[src/rtl/riscv_fetch_unit_if.sv]
// riscv_fetch_unit_if: fetch-unit bus bundle (imem byte port, instruction stream, redirect).
//   master = fetch unit: drives imem_req/imem_addr, out_valid/out_instr/out_pc (and fault).
//   slave  = environment: drives imem_rdata, out_ready, redirect_valid/redirect_pc.
//   The fault signal exists only when FETCH_FAULT_EN is defined.
interface riscv_fetch_unit_if #(parameter int XLEN = 64);
    logic            imem_req;
    logic [XLEN-1:0] imem_addr;
    logic [7:0]      imem_rdata;
    logic            out_valid;
    logic            out_ready;
    logic [31:0]     out_instr;
    logic [XLEN-1:0] out_pc;
    logic            redirect_valid;
    logic [XLEN-1:0] redirect_pc;
`ifdef FETCH_FAULT_EN
    logic            fault;
`endif
    modport master (
        output imem_req, imem_addr, out_valid, out_instr, out_pc,
`ifdef FETCH_FAULT_EN
        output fault,
`endif
        input imem_rdata, out_ready, redirect_valid, redirect_pc
    );
    modport slave (
        input imem_req, imem_addr, out_valid, out_instr, out_pc,
`ifdef FETCH_FAULT_EN
        input fault,
`endif
        output imem_rdata, out_ready, redirect_valid, redirect_pc
    );
endinterface

[src/rtl/riscv_fetch_unit.sv]
// riscv_fetch_unit: byte-serial instruction fetch, big-endian word assembly, FIFO buffer, redirect.
//   clk, reset (sync, active-high); bus = riscv_fetch_unit_if.master.
//   Optional FETCH_FAULT_EN: misaligned redirect or out-of-range word raises sticky fault.
module riscv_fetch_unit #(
    parameter int              XLEN       = 64,
    parameter int              IMEM_DEPTH = 176,
    parameter int              FIFO_DEPTH = 2,
    parameter logic [XLEN-1:0] RESET_PC   = '0
) (
    input logic                clk,
    input logic                reset,
    riscv_fetch_unit_if.master bus
);
    localparam int AW = FIFO_DEPTH > 1 ? $clog2(FIFO_DEPTH) : 1;
    localparam int CW = $clog2(FIFO_DEPTH + 1);
    typedef enum logic [1:0] {FETCH, STALL, FAULT} state_e;
    state_e          state_q, state_d;
    logic [XLEN-1:0] ipc_q, apc_q, addr, target, lim;
    logic [1:0]      k_q, rk_q;
    logic            rvalid_q, roor_q, repoch_q, epoch_q;
    logic [23:0]     asm_q;
    logic [31:0]     instr_mem [FIFO_DEPTH];
    logic [XLEN-1:0] pc_mem [FIFO_DEPTH];
    logic [AW-1:0]   wp_q, rp_q;
    logic [CW-1:0]   cnt_q;
    logic            valid, byte_ok, push, pop, room, in_range, pc_bad, target_bad, issue;
    logic [7:0]      rbyte;
    function automatic logic [AW-1:0] nxt(input logic [AW-1:0] p);
        return p == AW'(FIFO_DEPTH - 1) ? '0 : p + AW'(1);
    endfunction
    assign lim      = XLEN'(IMEM_DEPTH);
    assign addr     = ipc_q + XLEN'(k_q);
    assign in_range = addr < lim;
    // a returning byte is used only if issued in the current epoch
    assign byte_ok  = rvalid_q && repoch_q == epoch_q;
    assign rbyte    = roor_q ? 8'h00 : bus.imem_rdata;
    assign push     = byte_ok && rk_q == 2'd3;
    assign valid    = cnt_q != '0;
    assign pop      = valid && bus.out_ready;
    // a word is "assembling" while bytes remain to issue or its last byte is returning
    assign room     = int'(cnt_q) - int'(pop) + int'(k_q != 2'd0 || byte_ok) < FIFO_DEPTH;
`ifdef FETCH_FAULT_EN
    assign pc_bad     = ipc_q + XLEN'(3) >= lim;
    assign target_bad = bus.redirect_pc[1:0] != 2'b00;
    assign target     = bus.redirect_pc;
    assign bus.fault  = state_q == FAULT;
`else
    assign pc_bad     = 1'b0;
    assign target_bad = 1'b0;
    assign target     = bus.redirect_pc & ~XLEN'(3);
`endif
    // room is only checked at byte 0, so a started word always completes
    assign issue   = !reset && state_q != FAULT && (k_q != 2'd0 || (room && !pc_bad));
    assign state_d = (state_q == FAULT || (k_q == 2'd0 && pc_bad)) ? FAULT :
                     (k_q == 2'd0 && !room) ? STALL : FETCH;
    assign bus.imem_req  = issue && in_range;
    assign bus.imem_addr = addr;
    assign bus.out_valid = valid;
    assign bus.out_instr = valid ? instr_mem[rp_q] : 32'h0;
    assign bus.out_pc    = valid ? pc_mem[rp_q] : '0;
    always_ff @(posedge clk) begin
        if (reset) begin
            state_q  <= FETCH;
            ipc_q    <= RESET_PC;
            apc_q    <= RESET_PC;
            k_q      <= '0;
            rk_q     <= '0;
            rvalid_q <= 1'b0;
            roor_q   <= 1'b0;
            repoch_q <= 1'b0;
            epoch_q  <= 1'b0;
            asm_q    <= '0;
            wp_q     <= '0;
            rp_q     <= '0;
            cnt_q    <= '0;
        end else begin
            rvalid_q <= issue;
            rk_q     <= k_q;
            roor_q   <= !in_range;
            repoch_q <= epoch_q;
            if (byte_ok) asm_q <= {asm_q[15:0], rbyte};
            if (bus.redirect_valid) begin
                state_q <= target_bad ? FAULT : FETCH;
                ipc_q   <= target;
                k_q     <= '0;
                epoch_q <= !epoch_q;
                wp_q    <= '0;
                rp_q    <= '0;
                cnt_q   <= '0;
            end else begin
                state_q <= state_d;
                if (issue) begin
                    k_q <= k_q + 2'd1;
                    if (k_q == 2'd0) apc_q <= ipc_q;
                    if (k_q == 2'd3) ipc_q <= ipc_q + XLEN'(4);
                end
                if (push) begin
                    instr_mem[wp_q] <= {asm_q, rbyte};
                    pc_mem[wp_q]    <= apc_q;
                    wp_q            <= nxt(wp_q);
                end
                if (pop) rp_q <= nxt(rp_q);
                cnt_q <= cnt_q + CW'(push) - CW'(pop);
            end
        end
    end
endmodule

[src/flat_wrapper.sv]
// flat-port wrapper written by rule: the top's interface ports become plain ports
module riscv_fetch_unit_flat 
#(
    parameter int              XLEN       = 64,
    parameter int              IMEM_DEPTH = 176,
    parameter int              FIFO_DEPTH = 2,
    parameter logic [XLEN-1:0] RESET_PC   = '0
)
  (clk, reset, bus_imem_req, bus_imem_addr, bus_out_valid, bus_out_instr, bus_out_pc, bus_imem_rdata, bus_out_ready, bus_redirect_valid, bus_redirect_pc);
  riscv_fetch_unit_if #(.XLEN(XLEN)) bus_i ();
  input logic clk;
  input logic reset;
  output wire logic [$bits(bus_i.imem_req)-1:0] bus_imem_req;
  output wire logic [$bits(bus_i.imem_addr)-1:0] bus_imem_addr;
  output wire logic [$bits(bus_i.out_valid)-1:0] bus_out_valid;
  output wire logic [$bits(bus_i.out_instr)-1:0] bus_out_instr;
  output wire logic [$bits(bus_i.out_pc)-1:0] bus_out_pc;
  input wire logic [$bits(bus_i.imem_rdata)-1:0] bus_imem_rdata;
  input wire logic [$bits(bus_i.out_ready)-1:0] bus_out_ready;
  input wire logic [$bits(bus_i.redirect_valid)-1:0] bus_redirect_valid;
  input wire logic [$bits(bus_i.redirect_pc)-1:0] bus_redirect_pc;
  assign bus_imem_req = bus_i.imem_req;
  assign bus_imem_addr = bus_i.imem_addr;
  assign bus_out_valid = bus_i.out_valid;
  assign bus_out_instr = bus_i.out_instr;
  assign bus_out_pc = bus_i.out_pc;
  assign bus_i.imem_rdata = bus_imem_rdata;
  assign bus_i.out_ready = bus_out_ready;
  assign bus_i.redirect_valid = bus_redirect_valid;
  assign bus_i.redirect_pc = bus_redirect_pc;
  riscv_fetch_unit #(.XLEN(XLEN), .IMEM_DEPTH(IMEM_DEPTH), .FIFO_DEPTH(FIFO_DEPTH), .RESET_PC(RESET_PC)) u_core (.clk(clk), .reset(reset), .bus(bus_i));
endmodule
[config.mk]
export PLATFORM = ihp-sg13g2
export DESIGN_NAME = riscv_fetch_unit_flat
export DESIGN_NICKNAME = d
export VERILOG_FILES = /design/src/rtl/riscv_fetch_unit_if.sv /design/src/rtl/riscv_fetch_unit.sv /design/src/flat_wrapper.sv
export SDC_FILE = /design/constraint.sdc
export NUM_CORES = 1
export LEC_CHECK = 0
export ABC_CLOCK_PERIOD_IN_PS = 1700
export BUFFER_PORTS_ARGS = -buffer_cell sg13g2_buf_2
export CELL_PAD_IN_SITES_DETAIL_PLACEMENT = 1
export CELL_PAD_IN_SITES_GLOBAL_PLACEMENT = 1
export CORE_MARGIN = 20
export CORE_UTILIZATION = 47
export DETAILED_ROUTE_END_ITERATION = 12
export HOLD_SLACK_MARGIN = 0.15
export MAX_ROUTING_LAYER = Metal4
export PLACE_DENSITY_LB_ADDON = 0.3
export SLEW_MARGIN = 0
export SYNTH_ARGS = -nofsm -noshare
export SYNTH_HDL_FRONTEND = slang
export SYNTH_SLANG_ARGS = --single-unit
[constraint.sdc]
create_clock -name clk -period 1.7 [get_ports clk]
set_input_delay 0.17 -clock clk [delete_from_list [all_inputs] [get_ports clk]]
set_output_delay 0.17 -clock clk [all_outputs]
set_load 0.01 [all_outputs]
==> summary.log, run 1 <==
[status] outcome complete, but fails checks
[status] violated checks negative setup slack
[cells_and_area] area growth from synthesis to final layout 30.09%
[sta] number of slew-limit violations in the final report 0
[global_route] via count of the first global-routing pass 15167
[detailed_routing] Metal3 routed wirelength 30.18 mm
[job] Max Cap Violations 0
[sta] number of endpoints failing setup at the final stage 1
[cts] later-pin clock latency in the skew report 0.33 ns
[placed_design] placed cell area 35980 um2
[synth] synthesized instance count 1654
[cells_and_area] multi-input logic area 12220 um2
[global_route] Metal4 GRT Util 0.002336
[min_path] classification of the worst-slack hold path in2reg
[global_route] global-route wire length before repair 115.2 mm
[synth] distinct cell type count after synthesis 32
[placed_design] post-detailed-placement half-perimeter wirelength 57.08 mm
[detailed_routing] WL/cell 30.87 um
[global_route] total gr overflow 0
[cells_and_area] final-stage net count 2543
[synth] top area cells in the synthesized netlist sg13g2_dfrbpq_1 (56%), sg13g2_mux2_1 (11%), sg13g2_nand2_1 (7.5%)
[cells_and_area] number of antenna repair diodes 0
[die] number of I/O pins 238
[cells_and_area] final core area utilization 0.6277
[cts] clock sinks 351
[synth] Syn Std Cell Area 30680 um2
[sta] setup TNS -0.02119 ns
[sta] count of endpoints failing hold in the final timing report 0
[detailed_routing] vias 14142
[detailed_routing] number of violations reported at the end of detailed-routing iteration 0 833
[worst_setup_path] Data arrival, critical path 1.55 ns
[sta] min Tclk post-route 1.721 ns
[global_route] Metal2 demand-to-capacity share in global routing 0.3006
[sta] unrepaired setup endpoints after global routing true
[detailed_routing] number of nets with antenna violations after routing 0
[cts] register clock-pin slew on the reported worst setup and hold paths 0.03 ns
[synth] list of most frequent post-synthesis cells sg13g2_dfrbpq_1 (351), sg13g2_nand2_1 (319), sg13g2_a21oi_1 (228), sg13g2_mux2_1 (188), sg13g2_buf_1 (102)
[global_route] antenna violations before repair 0
[worst_setup_path] Crit. End Element output pin
[cts] Clock Path Buffers 3
[synth] most common cell in the synthesized netlist sg13g2_dfrbpq_1
[synth] area leader, netlist sg13g2_dfrbpq_1
[cells_and_area] fraction of layout instances using a drive strength above 1 0.1587
[sta] Clock Skew 0.01113 ns
[cts] Num CTS Buffers 53
[global_route] busiest layer in global routing Metal2
[worst_setup_path] Startpoint Class flip-flop
[cts] # H-tree levels 3
[detailed_routing] number of remaining DRC errors 0
[detailed_routing] drt first pass iters 5
[die] Die H 295.5 um
[sta] max-fanout violation count 0
[power] Static Leakage 1472 nW
[power] largest vdd supply drop 16430 uV
[die] die width 295.5 um
[cells_and_area] flip-flop and latch area 17210 um2
[worst_setup_path] minimum setup slack among reg-to-reg paths 0.07 ns
[global_route] pin count of the biggest net entering global routing 9
[synth] post-synth top area share 0.5604
[sta] Least-Margin Pin Slew 0.2876 ns
[power] pwr dens 483.5 nW/um2
[die] num rows 66
[die] die area 87320 um2
[detailed_routing] total wire length after detailed routing 76.24 mm
[detailed_routing] Metal4 wirelength from detailed routing 2.433 mm
[sta] final worst-path setup slack -0.02119 ns
[synth] main flop type after synthesis sg13g2_dfrbpq_1
[worst_setup_path] required time of the critical path 1.53 ns
[sta] final cycle utilization of the critical path 1.012
[synth] total number of yosys warnings 1
[die] Starting Density 0.4825
[global_route] GRT Total Usage 0.1545
[cells_and_area] Finished Cell Area 39920 um2
[placed_design] weighted congestion reported at the end of routability-driven placement 0.6951
[synth] synthesized flop and latch total 351
[global_route] Metal3 capacity usage during global routing 0.1593
[worst_setup_path] WS Path Type reg2out
[cells_and_area] number of fill cells 4022
[detailed_routing] Routed Metal2 length 43.62 mm
[cts] TritonCTS clock tree done
[detailed_routing] routed vias/inst 5.726
[synth] mean instance size in the synthesized netlist 18.55 um2
[die] Tapcell Cnt 0
[synth] fraction of the yosys area taken by sequential cells 0.5604
[placed_design] count of buffers from port buffering 233
[die] total core area 63590 um2
[sta] Rel. slew slack 0.8853
[sta] f_max 581.0 MHz
[cts] master cell of the clock root buffer sg13g2_buf_8
[worst_setup_path] crit-path max FO 3
area by class of cell:
| cell class | instances | share of cell area |
|---|---|---|
| Timing Repair Buffer | 550 | 0.1362 |
| Multi-Input combinational cell | 1141 | 0.3060 |
| Sequential cell | 351 | 0.4312 |
| Clock inverter | 1 | 0.0001364 |
| Tie cell | 353 | 0.06418 |
| Clock buffer | 57 | 0.05986 |
| Inverter | 17 | 0.002318 |
per-layer routing:
metal | vias up | part of all wire
Metal4 | 0 | 0.032
Metal5 | - | 0
Metal1 | 7172 | -
Metal2 | 6655 | 0.57
Metal3 | 315 | 0.40
what timing repair did:
| item | CTS | global route |
|---|---|---|
| hold buffers | 69 | 1 |
| hold endpoints to repair | 81 | 1 |
| cloned | 0 | 0 |
| resized for setup | 21 | 36 |
| setup buffers | 6 | 9 |
| pin swaps | 9 | 16 |
| endpoints found under the setup margin | 3 | 122 |
critical path: stages, from the launching register on:
cell and delay (ns):
sg13g2_dfrbpq_2 0.19, sg13g2_nor4_2 0.22, sg13g2_buf_1 0.13, sg13g2_nand4_1 0.18
sg13g2_or4_1 0.25, sg13g2_nor3_2 0.08, sg13g2_buf_2 0.11, sg13g2_buf_8 0.08
logic make-up (layout without fill, tap and decap cells):
family | count (synthesis) | count (layout) | synth area share
flops | 351 | 351 | 0.5604
other cells | 2 | 353 | 0.0004731
xor+xnor | 66 | 66 | 0.03122
simple gates | 603 | 603 | 0.1666
buf+inv | 160 | 625 | 0.04577
compound gates | 284 | 284 | 0.08438
mux | 188 | 188 | 0.1112
power by group:
part | internal (W) | total, W | switching, W
sequential | 0.0114 | 0.0115 | 0.000110
clock | 0.00447 | 0.00693 | 0.00246
combinational | 0.000356 | 0.000888 | 0.000532
total | 0.0162 | 0.0193 | 0.00310
flip-flops by register name, summed over array words and instances, names as in the netlist, 2 cells and up, named ones only:
name	cells
u_core.state_q	2
u_core.apc_q	62
u_core.asm_q	24
u_core.cnt_q	2
u_core.instr_mem	64
u_core.pc_mem	124
u_core.ipc_q	62
u_core.rk_q	2
u_core.k_q	2
final timing paths:
check                           depth (start not counted)                           from                            end
worst max-delay path                                    7  u_core.ipc_q[24]$_SDFFE_PP0P_                   bus_imem_req
worst min-delay path                                    4            bus_redirect_pc[47]  u_core.ipc_q[47]$_SDFFE_PP0P_
worst max register to register                          7     u_core.k_q[0]$_SDFFE_PP0P_  u_core.ipc_q[42]$_SDFFE_PP0P_
worst min register to register                          1    u_core.epoch_q$_SDFFE_PP0P_     u_core.repoch_q$_SDFF_PP0_
cell usage in the layout (no fill, tap or decap), types with 27 or more instances in the layout:
cell / netlist / routed
sg13g2_nand2b_1: 97 / 97
sg13g2_xnor2_1: 40 / 40
sg13g2_buf_16: 0 / 48
sg13g2_o21ai_1: 50 / 50
sg13g2_nor2_1: 29 / 29
sg13g2_tiehi: 1 / 351
sg13g2_a21oi_1: 228 / 225
sg13g2_nand4_1: 27 / 27
sg13g2_nand2_1: 319 / 317
sg13g2_buf_2: 21 / 269
sg13g2_buf_1: 102 / 184
sg13g2_dlygate4sd3_1: 0 / 70
sg13g2_nand3_1: 32 / 32
sg13g2_dfrbpq_1: 351 / 341
sg13g2_mux2_1: 188 / 188
through the flow:
step	hold WS [ns]	worst slack (ns)	instances	total power (W)
2_1_floorplan	0.2766	0.2110	2005	0.01193
3_3_place_gp	0.2970	0.04319	2325	0.01226
3_5_place_dp	0.3012	-0.02504	2327	0.01229
4_1_cts	0.1502	-0.09869	2460	0.01925
5_1_grt	0.1580	-0.1411	2470	0.01972
6_report	0.1605	-0.02119	2470	0.01930
Power figures use the tool's default switching activity.
==> inputs of run 2 (changes only) <==
Settings changed: CORE_ASPECT_RATIO from default to 1.5.
==> run 2 against run 1 <==
The flow now finishes without violations. Worst hold slack improved by 0.030 ns. Highest routed layer unchanged. Flip-flop and latch count unchanged. Critical path type is now reg2reg. Worst setup slack improved by 0.044 ns. Total power increased by 2.2%. Largest power group unchanged. Combinational power decreased by 3.9%. Via count decreased by 0.42%. Clock skew decreased by 0.0045 ns.
==> summary.log, run 2 (synthesized netlist as in run 1, its figures left out) <==
[die] Tapcell Cnt 0
[worst_setup_path] top cell family by delay on the critical path simple AND/OR/NAND/NOR gates
[min_path] cell depth of the worst min-delay path 3
[cells_and_area] area growth from synthesis to final layout 29.63%
[global_route] GRT Total Usage 0.1535
[sta] Clock Skew 0.006609 ns
[cts] master cell of the clock root buffer sg13g2_buf_16
[sta] max-fanout violation count 0
[global_route] antenna violations before repair 1
[die] number of I/O pins 238
[sta] Rel. slew slack 0.8805
[sta] f_max 596.3 MHz
[die] Starting Density 0.4752
[cells_and_area] commonest non-fill, non-tap cell in the layout sg13g2_tiehi
[worst_setup_path] max incr delay on CP 0.23 ns
[die] num rows 82
[worst_setup_path] cells on worst reg2reg path 9
[worst_setup_path] reg2reg start u_core.ipc_q[8]$_SDFFE_PP0P_
[worst_setup_path] Worst Setup SP u_core.ipc_q[8]$_SDFFE_PP0P_
[cells_and_area] final-stage net count 2530
[detailed_routing] number of remaining DRC errors 0
[die] Die H 352.9 um
[sta] min Tclk post-route 1.677 ns
[placed_design] weighted congestion reported at the end of routability-driven placement 0.7246
[cts] register clock-pin slew on the reported worst setup and hold paths 0.02 ns
[global_route] via count of the first global-routing pass 14935
[worst_setup_path] Critical path destination u_core.ipc_q[43]$_SDFFE_PP0P_
[worst_setup_path] Data arrival, critical path 1.83 ns
[worst_setup_path] required time of the critical path 1.85 ns
[cts] Num CTS Buffers 53
[die] total core area 64570 um2
[cells_and_area] number of non-filler instances in the completed layout 2457
[global_route] global-route wire length before repair 112.6 mm
[placed_design] count of buffers from port buffering 233
[worst_setup_path] WS Path Type reg2reg
[detailed_routing] routed vias/inst 5.732
[cells_and_area] number of fill cells 4075
[worst_setup_path] critical path cell sequence nand4_1, buf_2, buf_1, or4_1, nor4_2, buf_2, nand3_1, xor2_1, a21oi_1
[cells_and_area] top library cells by usage in the layout, fill and taps aside sg13g2_tiehi (351), sg13g2_dfrbpq_1 (334), sg13g2_nand2_1 (319)
[worst_setup_path] combined buffer and inverter count along the critical path 3
[worst_setup_path] end of the worst register-to-register path u_core.ipc_q[43]$_SDFFE_PP0P_
[worst_setup_path] Startpoint Class flip-flop
[cells_and_area] number of antenna repair diodes 0
[global_route] pin count of the biggest net entering global routing 9
[cells_and_area] Regs by FF count u_core.pc_mem: 124 flops, u_core.instr_mem: 64 flops
[cts] # H-tree levels 3
[global_route] total gr overflow 0
[min_path] classification of the worst-slack hold path in2reg
[placed_design] post-detailed-placement half-perimeter wirelength 56.54 mm
[worst_setup_path] Crit. End Element flip-flop
[sta] count of endpoints failing hold in the final timing report 0
[sta] Worst Hold Slack 0.1901 ns
[cells_and_area] max FFs per register 124
[cells_and_area] fraction of layout instances using a drive strength above 1 0.1538
[worst_setup_path] crit-path max FO 5
[power] Static Leakage 1546 nW
[cts] TritonCTS clock tree done
[sta] final cycle utilization of the critical path 0.9865
[cts] Clock Path Buffers 3
[cells_and_area] register name with the most flops u_core.pc_mem
[worst_setup_path] most used cell, CP sg13g2_buf_2
[power] total power 0.01972 W
[die] die area 87750 um2
[detailed_routing] vias 14083
[power] pwr dens 495.9 nW/um2
[worst_setup_path] Crit path depth 9
[sta] number of endpoints failing setup at the final stage 0
[detailed_routing] total wire length after detailed routing 76.33 mm
[status] outcome complete, no violations
[detailed_routing] drt first pass iters 4
[sta] unrepaired setup endpoints after global routing true
[sta] number of slew-limit violations in the final report 0
[power] largest vdd supply drop 15810 uV
[detailed_routing] WL/cell 31.07 um
[worst_setup_path] standard cell with the maximum stage delay on the critical path sg13g2_or4_1
[placed_design] placed instance count 2319
[sta] Least-Margin Pin Slew 0.2995 ns
[job] Max Cap Violations 0
[die] die width 248.6 um
[detailed_routing] number of nets with antenna violations after routing 0
[cts] later-pin clock latency in the skew report 0.28 ns
[detailed_routing] number of violations reported at the end of detailed-routing iteration 0 768
[cts] clock sinks 351
[worst_setup_path] minimum setup slack among reg-to-reg paths 0.02 ns
==> run 2: changes by cell type in the layout (fill, tap and decap cells not counted), sizes merged <==
cell / previous run / this run
buf: 537 / 532
dlygate4sd3: 70 / 62
==> run 2: cell type report <==
cell class	count	area (um2)	share of cell area
timing repair buffer	537	5142	0.1293
inverter	17	92.53	0.002327
tie	353	2562	0.06441
sequential	351	17230	0.4331
multi-input combinational	1141	12160	0.3057
clock buffer	57	2586	0.06501
clock inverter	1	5.443	0.0001369
==> run 2: tightest hold or removal path: stages <==
cell and delay, ns:
sg13g2_buf_2 0.08, sg13g2_buf_1 0.13, sg13g2_nor2b_1 0.05
==> run 2: per-layer routing <==
layer | wire length, um | vias to the layer above | part of all wire | GRT usage
Metal5 | 0 | - | 0 | -
Metal3 | 31050 | 377 | 0.41 | 0.1593
Metal2 | 41980 | 6572 | 0.55 | 0.2926
Metal4 | 3299 | 0 | 0.043 | 0.007256
Metal1 | - | 7134 | - | -
==> run 2: worst min path at each step <==
| stage | to | from | slack, ns |
|---|---|---|---|
| 5_1_grt | u_core.rk_q[0]$_SDFF_PP0_ | reset | 0.18 |
| 6_report | u_core.rk_q[0]$_SDFF_PP0_ | reset | 0.19 |
| 3_3_place_gp | u_core.apc_q[17]$_SDFFE_PP0P_ | u_core.apc_q[17]$_SDFFE_PP0P_ | 0.30 |
| 4_1_cts | u_core.ipc_q[47]$_SDFFE_PP0P_ | bus_redirect_pc[47] | 0.16 |
| 2_1_floorplan | u_core.apc_q[17]$_SDFFE_PP0P_ | u_core.apc_q[17]$_SDFFE_PP0P_ | 0.28 |
| 3_5_place_dp | u_core.pc_mem[1][9]$_DFFE_PP_ | u_core.pc_mem[1][9]$_DFFE_PP_ | 0.31 |
==> run 2: timing repair <==
item | CTS | global route
hold buffers | 62 | 0
hold endpoints to repair | 60 | 0
endpoints found under the setup margin | 3 | 108
pin swaps | 5 | 20
gates cloned | 0 | 0
setup buffers | 5 | 13
gates resized for setup | 11 | 37
==> run 2: power by group <==
part	total (W)	internal (W)	switching, W
sequential	0.0115	0.0114	0.000124
clock	0.00736	0.00487	0.00249
combinational	0.000853	0.000337	0.000515
==> run 2: through the flow <==
stage	setup WS (ns)	util	area [um2]	setup TNS (ns)
CTS	0.003630	0.6121	39520	0
finish	0.02287	0.6160	39770	0
detailed placement	0.009329	0.5548	35820	0
floorplan	0.2110	-	33230	0
global route	-0.02066	0.6160	39770	-0.07040
global placement	0.08250	0.5547	35810	0
==> inputs of run 3 (changes only) <==
Settings changed: CORE_MARGIN 20 to 22.
==> run 3 against run 2 <==
Combinational power fell by 0.9%. Total power fell by 0.32%. Cell count rose by 0.28%. Clock skew rose by 0.0022 ns. Register-to-register slack barely moved. Fmax rose by 0.61%. Sequential share of layout area fell by 0.24 points. Design area rose by 0.45%. First-iteration DRC count fell by 24%. Largest power group unchanged. Highest routed layer unchanged.
==> summary.log, run 3 (synthesized netlist as in run 1, its figures left out) <==
[cells_and_area] fraction of layout instances using a drive strength above 1 0.1554
[cts] register clock-pin slew on the reported worst setup and hold paths 0.03 ns
[sta] final cycle utilization of the critical path 0.9806
[cts] clock sinks 351
[cts] # H-tree levels 3
[placed_design] count of buffers from port buffering 233
[cts] Clock Path Buffers 3
[worst_setup_path] WS Path Type reg2reg
[global_route] antenna violations before repair 0
[sta] min Tclk post-route 1.667 ns
[sta] Rel. slew slack 0.8630
[cells_and_area] commonest non-fill, non-tap cell in the layout sg13g2_tiehi
[worst_setup_path] max incr delay on CP 0.27 ns
[sta] count of endpoints failing hold in the final timing report 0
[sta] setup TNS 0 ns
[global_route] global-route wire length before repair 112.1 mm
[detailed_routing] number of nets with antenna violations after routing 0
[global_route] GRT Total Usage 0.1496
[global_route] total gr overflow 0
[worst_setup_path] crit-path max FO 5
[placed_design] placed cell area 36100 um2
[detailed_routing] total wire length after detailed routing 74.81 mm
[min_path] classification of the worst-slack hold path in2reg
[worst_setup_path] standard cell with the maximum stage delay on the critical path sg13g2_dfrbpq_1
[die] die width 252.6 um
[sta] Least-Margin Pin Slew 0.3435 ns
[cts] later-pin clock latency in the skew report 0.28 ns
[cells_and_area] number of fill cells 4057
[global_route] via count of the first global-routing pass 15011
[cts] Num CTS Buffers 53
[die] Tapcell Cnt 0
[worst_setup_path] combined buffer and inverter count along the critical path 2
[worst_setup_path] critical path cell sequence nand2_1, buf_1, or4_1, nor4_2, buf_2, nand3_1, xor2_1, a21oi_1
[job] Max Cap Violations 0
[cells_and_area] top library cells by usage in the layout, fill and taps aside sg13g2_tiehi (351), sg13g2_dfrbpq_1 (345), sg13g2_nand2_1 (319)
[cells_and_area] area growth from synthesis to final layout 30.21%
[die] num rows 82
[cells_and_area] register name with the most flops u_core.pc_mem
[die] Starting Density 0.4752
[power] largest vdd supply drop 13460 uV
[cells_and_area] multi-input logic area 12190 um2
[worst_setup_path] required time of the critical path 1.85 ns
[sta] number of slew-limit violations in the final report 0
[cells_and_area] number of antenna repair diodes 0
[detailed_routing] number of violations reported at the end of detailed-routing iteration 0 585
[detailed_routing] number of remaining DRC errors 0
[worst_setup_path] top cell family by delay on the critical path simple AND/OR/NAND/NOR gates
[detailed_routing] routed vias/inst 5.700
[power] Static Leakage 1534 nW
[cells_and_area] flip-flop and latch area 17210 um2
[worst_setup_path] Startpoint Class flip-flop
[die] die area 90170 um2
[die] Die H 356.9 um
[cells_and_area] final-stage net count 2537
[worst_setup_path] Crit. End Element flip-flop
[cts] master cell of the clock root buffer sg13g2_buf_16
[detailed_routing] vias 14044
[sta] unrepaired setup endpoints after global routing true
[die] number of I/O pins 238
[placed_design] weighted congestion reported at the end of routability-driven placement 0.7281
[status] outcome complete, no violations
[cts] TritonCTS clock tree done
[cells_and_area] Regs by FF count u_core.pc_mem: 124 flops, u_core.instr_mem: 64 flops
[cells_and_area] Finished Cell Area 39950 um2
[detailed_routing] WL/cell 30.36 um
[power] pwr dens 492.1 nW/um2
[sta] Clock Skew 0.008785 ns
[sta] number of endpoints failing setup at the final stage 0
[worst_setup_path] Data arrival, critical path 1.81 ns
[sta] max-fanout violation count 0
[detailed_routing] drt first pass iters 5
[cells_and_area] max FFs per register 124
[die] total core area 64570 um2
[placed_design] post-detailed-placement half-perimeter wirelength 56.42 mm
[sta] f_max 599.9 MHz
[global_route] pin count of the biggest net entering global routing 9
==> run 3: cell count changes in the layout (fill, tap and decap cells not counted), sizes merged <==
| cell | before | now |
|---|---|---|
| buf | 532 | 541 |
| dlygate4sd3 | 62 | 60 |
==> run 3: worst paths after layout <==
check                                start                            end  slack [ns]  cells past startpoint
max          u_core.ipc_q[12]$_SDFFE_PP0P_  u_core.ipc_q[43]$_SDFFE_PP0P_        0.03                      8
min                                  reset   u_core.state_q[0]$_SDFF_PP0_        0.18                      4
max reg2reg  u_core.ipc_q[12]$_SDFFE_PP0P_  u_core.ipc_q[43]$_SDFFE_PP0P_        0.03                      8
min reg2reg  u_core.apc_q[46]$_SDFFE_PP0P_  u_core.apc_q[46]$_SDFFE_PP0P_        0.31                      2
==> run 3: final cells by class <==
class	count	area share
tie cells	353	0.06413
multi-input cells	1141	0.3052
repair buffers	544	0.1328
clock inverters	1	0.0001362
flip-flops and latches	351	0.4307
inverters	17	0.002316
clock buffers	57	0.06472
==> run 3: repair_timing <==
| action | CTS | global route |
|---|---|---|
| pin swaps | 7 | 8 |
| endpoints found under the setup margin | 5 | 132 |
| hold buffers | 60 | 0 |
| setup buffers | 3 | 11 |
| resized for setup | 8 | 27 |
| hold endpoints to repair | 60 | 0 |
==> run 3: worst reg2reg max path, stage delays in order, from the launching register on <==
cell and delay (ns):
sg13g2_dfrbpq_1 0.27, sg13g2_nand2_1 0.13, sg13g2_buf_1 0.13, sg13g2_or4_1 0.25, sg13g2_nor4_2 0.19, sg13g2_buf_2 0.17, sg13g2_nand3_1 0.16, sg13g2_xor2_1 0.14
sg13g2_a21oi_1 0.09
==> run 3: report_power, final <==
group | internal, W | switching [W] | total [W]
clock network | 0.00487 | 0.00244 | 0.00732
logic | 0.000336 | 0.000508 | 0.000845
registers | 0.0114 | 0.000117 | 0.0115
==> run 3: metal layers <==
metal	vias up	track usage	routed length (um)
Metal5	-	-	0
Metal3	279	0.1602	31520
Metal2	6602	0.2817	41130
Metal4	0	0.003727	2167
Metal1	7163	-	-
==> run 3: stage by stage <==
step / instances / hold WS [ns] / setup slack, ns / total power, W / utilization
2_1_floorplan: 2005 / 0.2766 / 0.2110 / 0.01193 / -
3_3_place_gp: 2331 / 0.2970 / 0.08015 / 0.01226 / 0.5590
3_5_place_dp: 2332 / 0.3030 / 0.01616 / 0.01228 / 0.5591
4_1_cts: 2453 / 0.1506 / -0.02116 / 0.01968 / 0.6156
5_1_grt: 2464 / 0.1668 / -0.06845 / 0.02012 / 0.6187
6_report: 2464 / 0.1841 / 0.03299 / 0.01966 / 0.6187
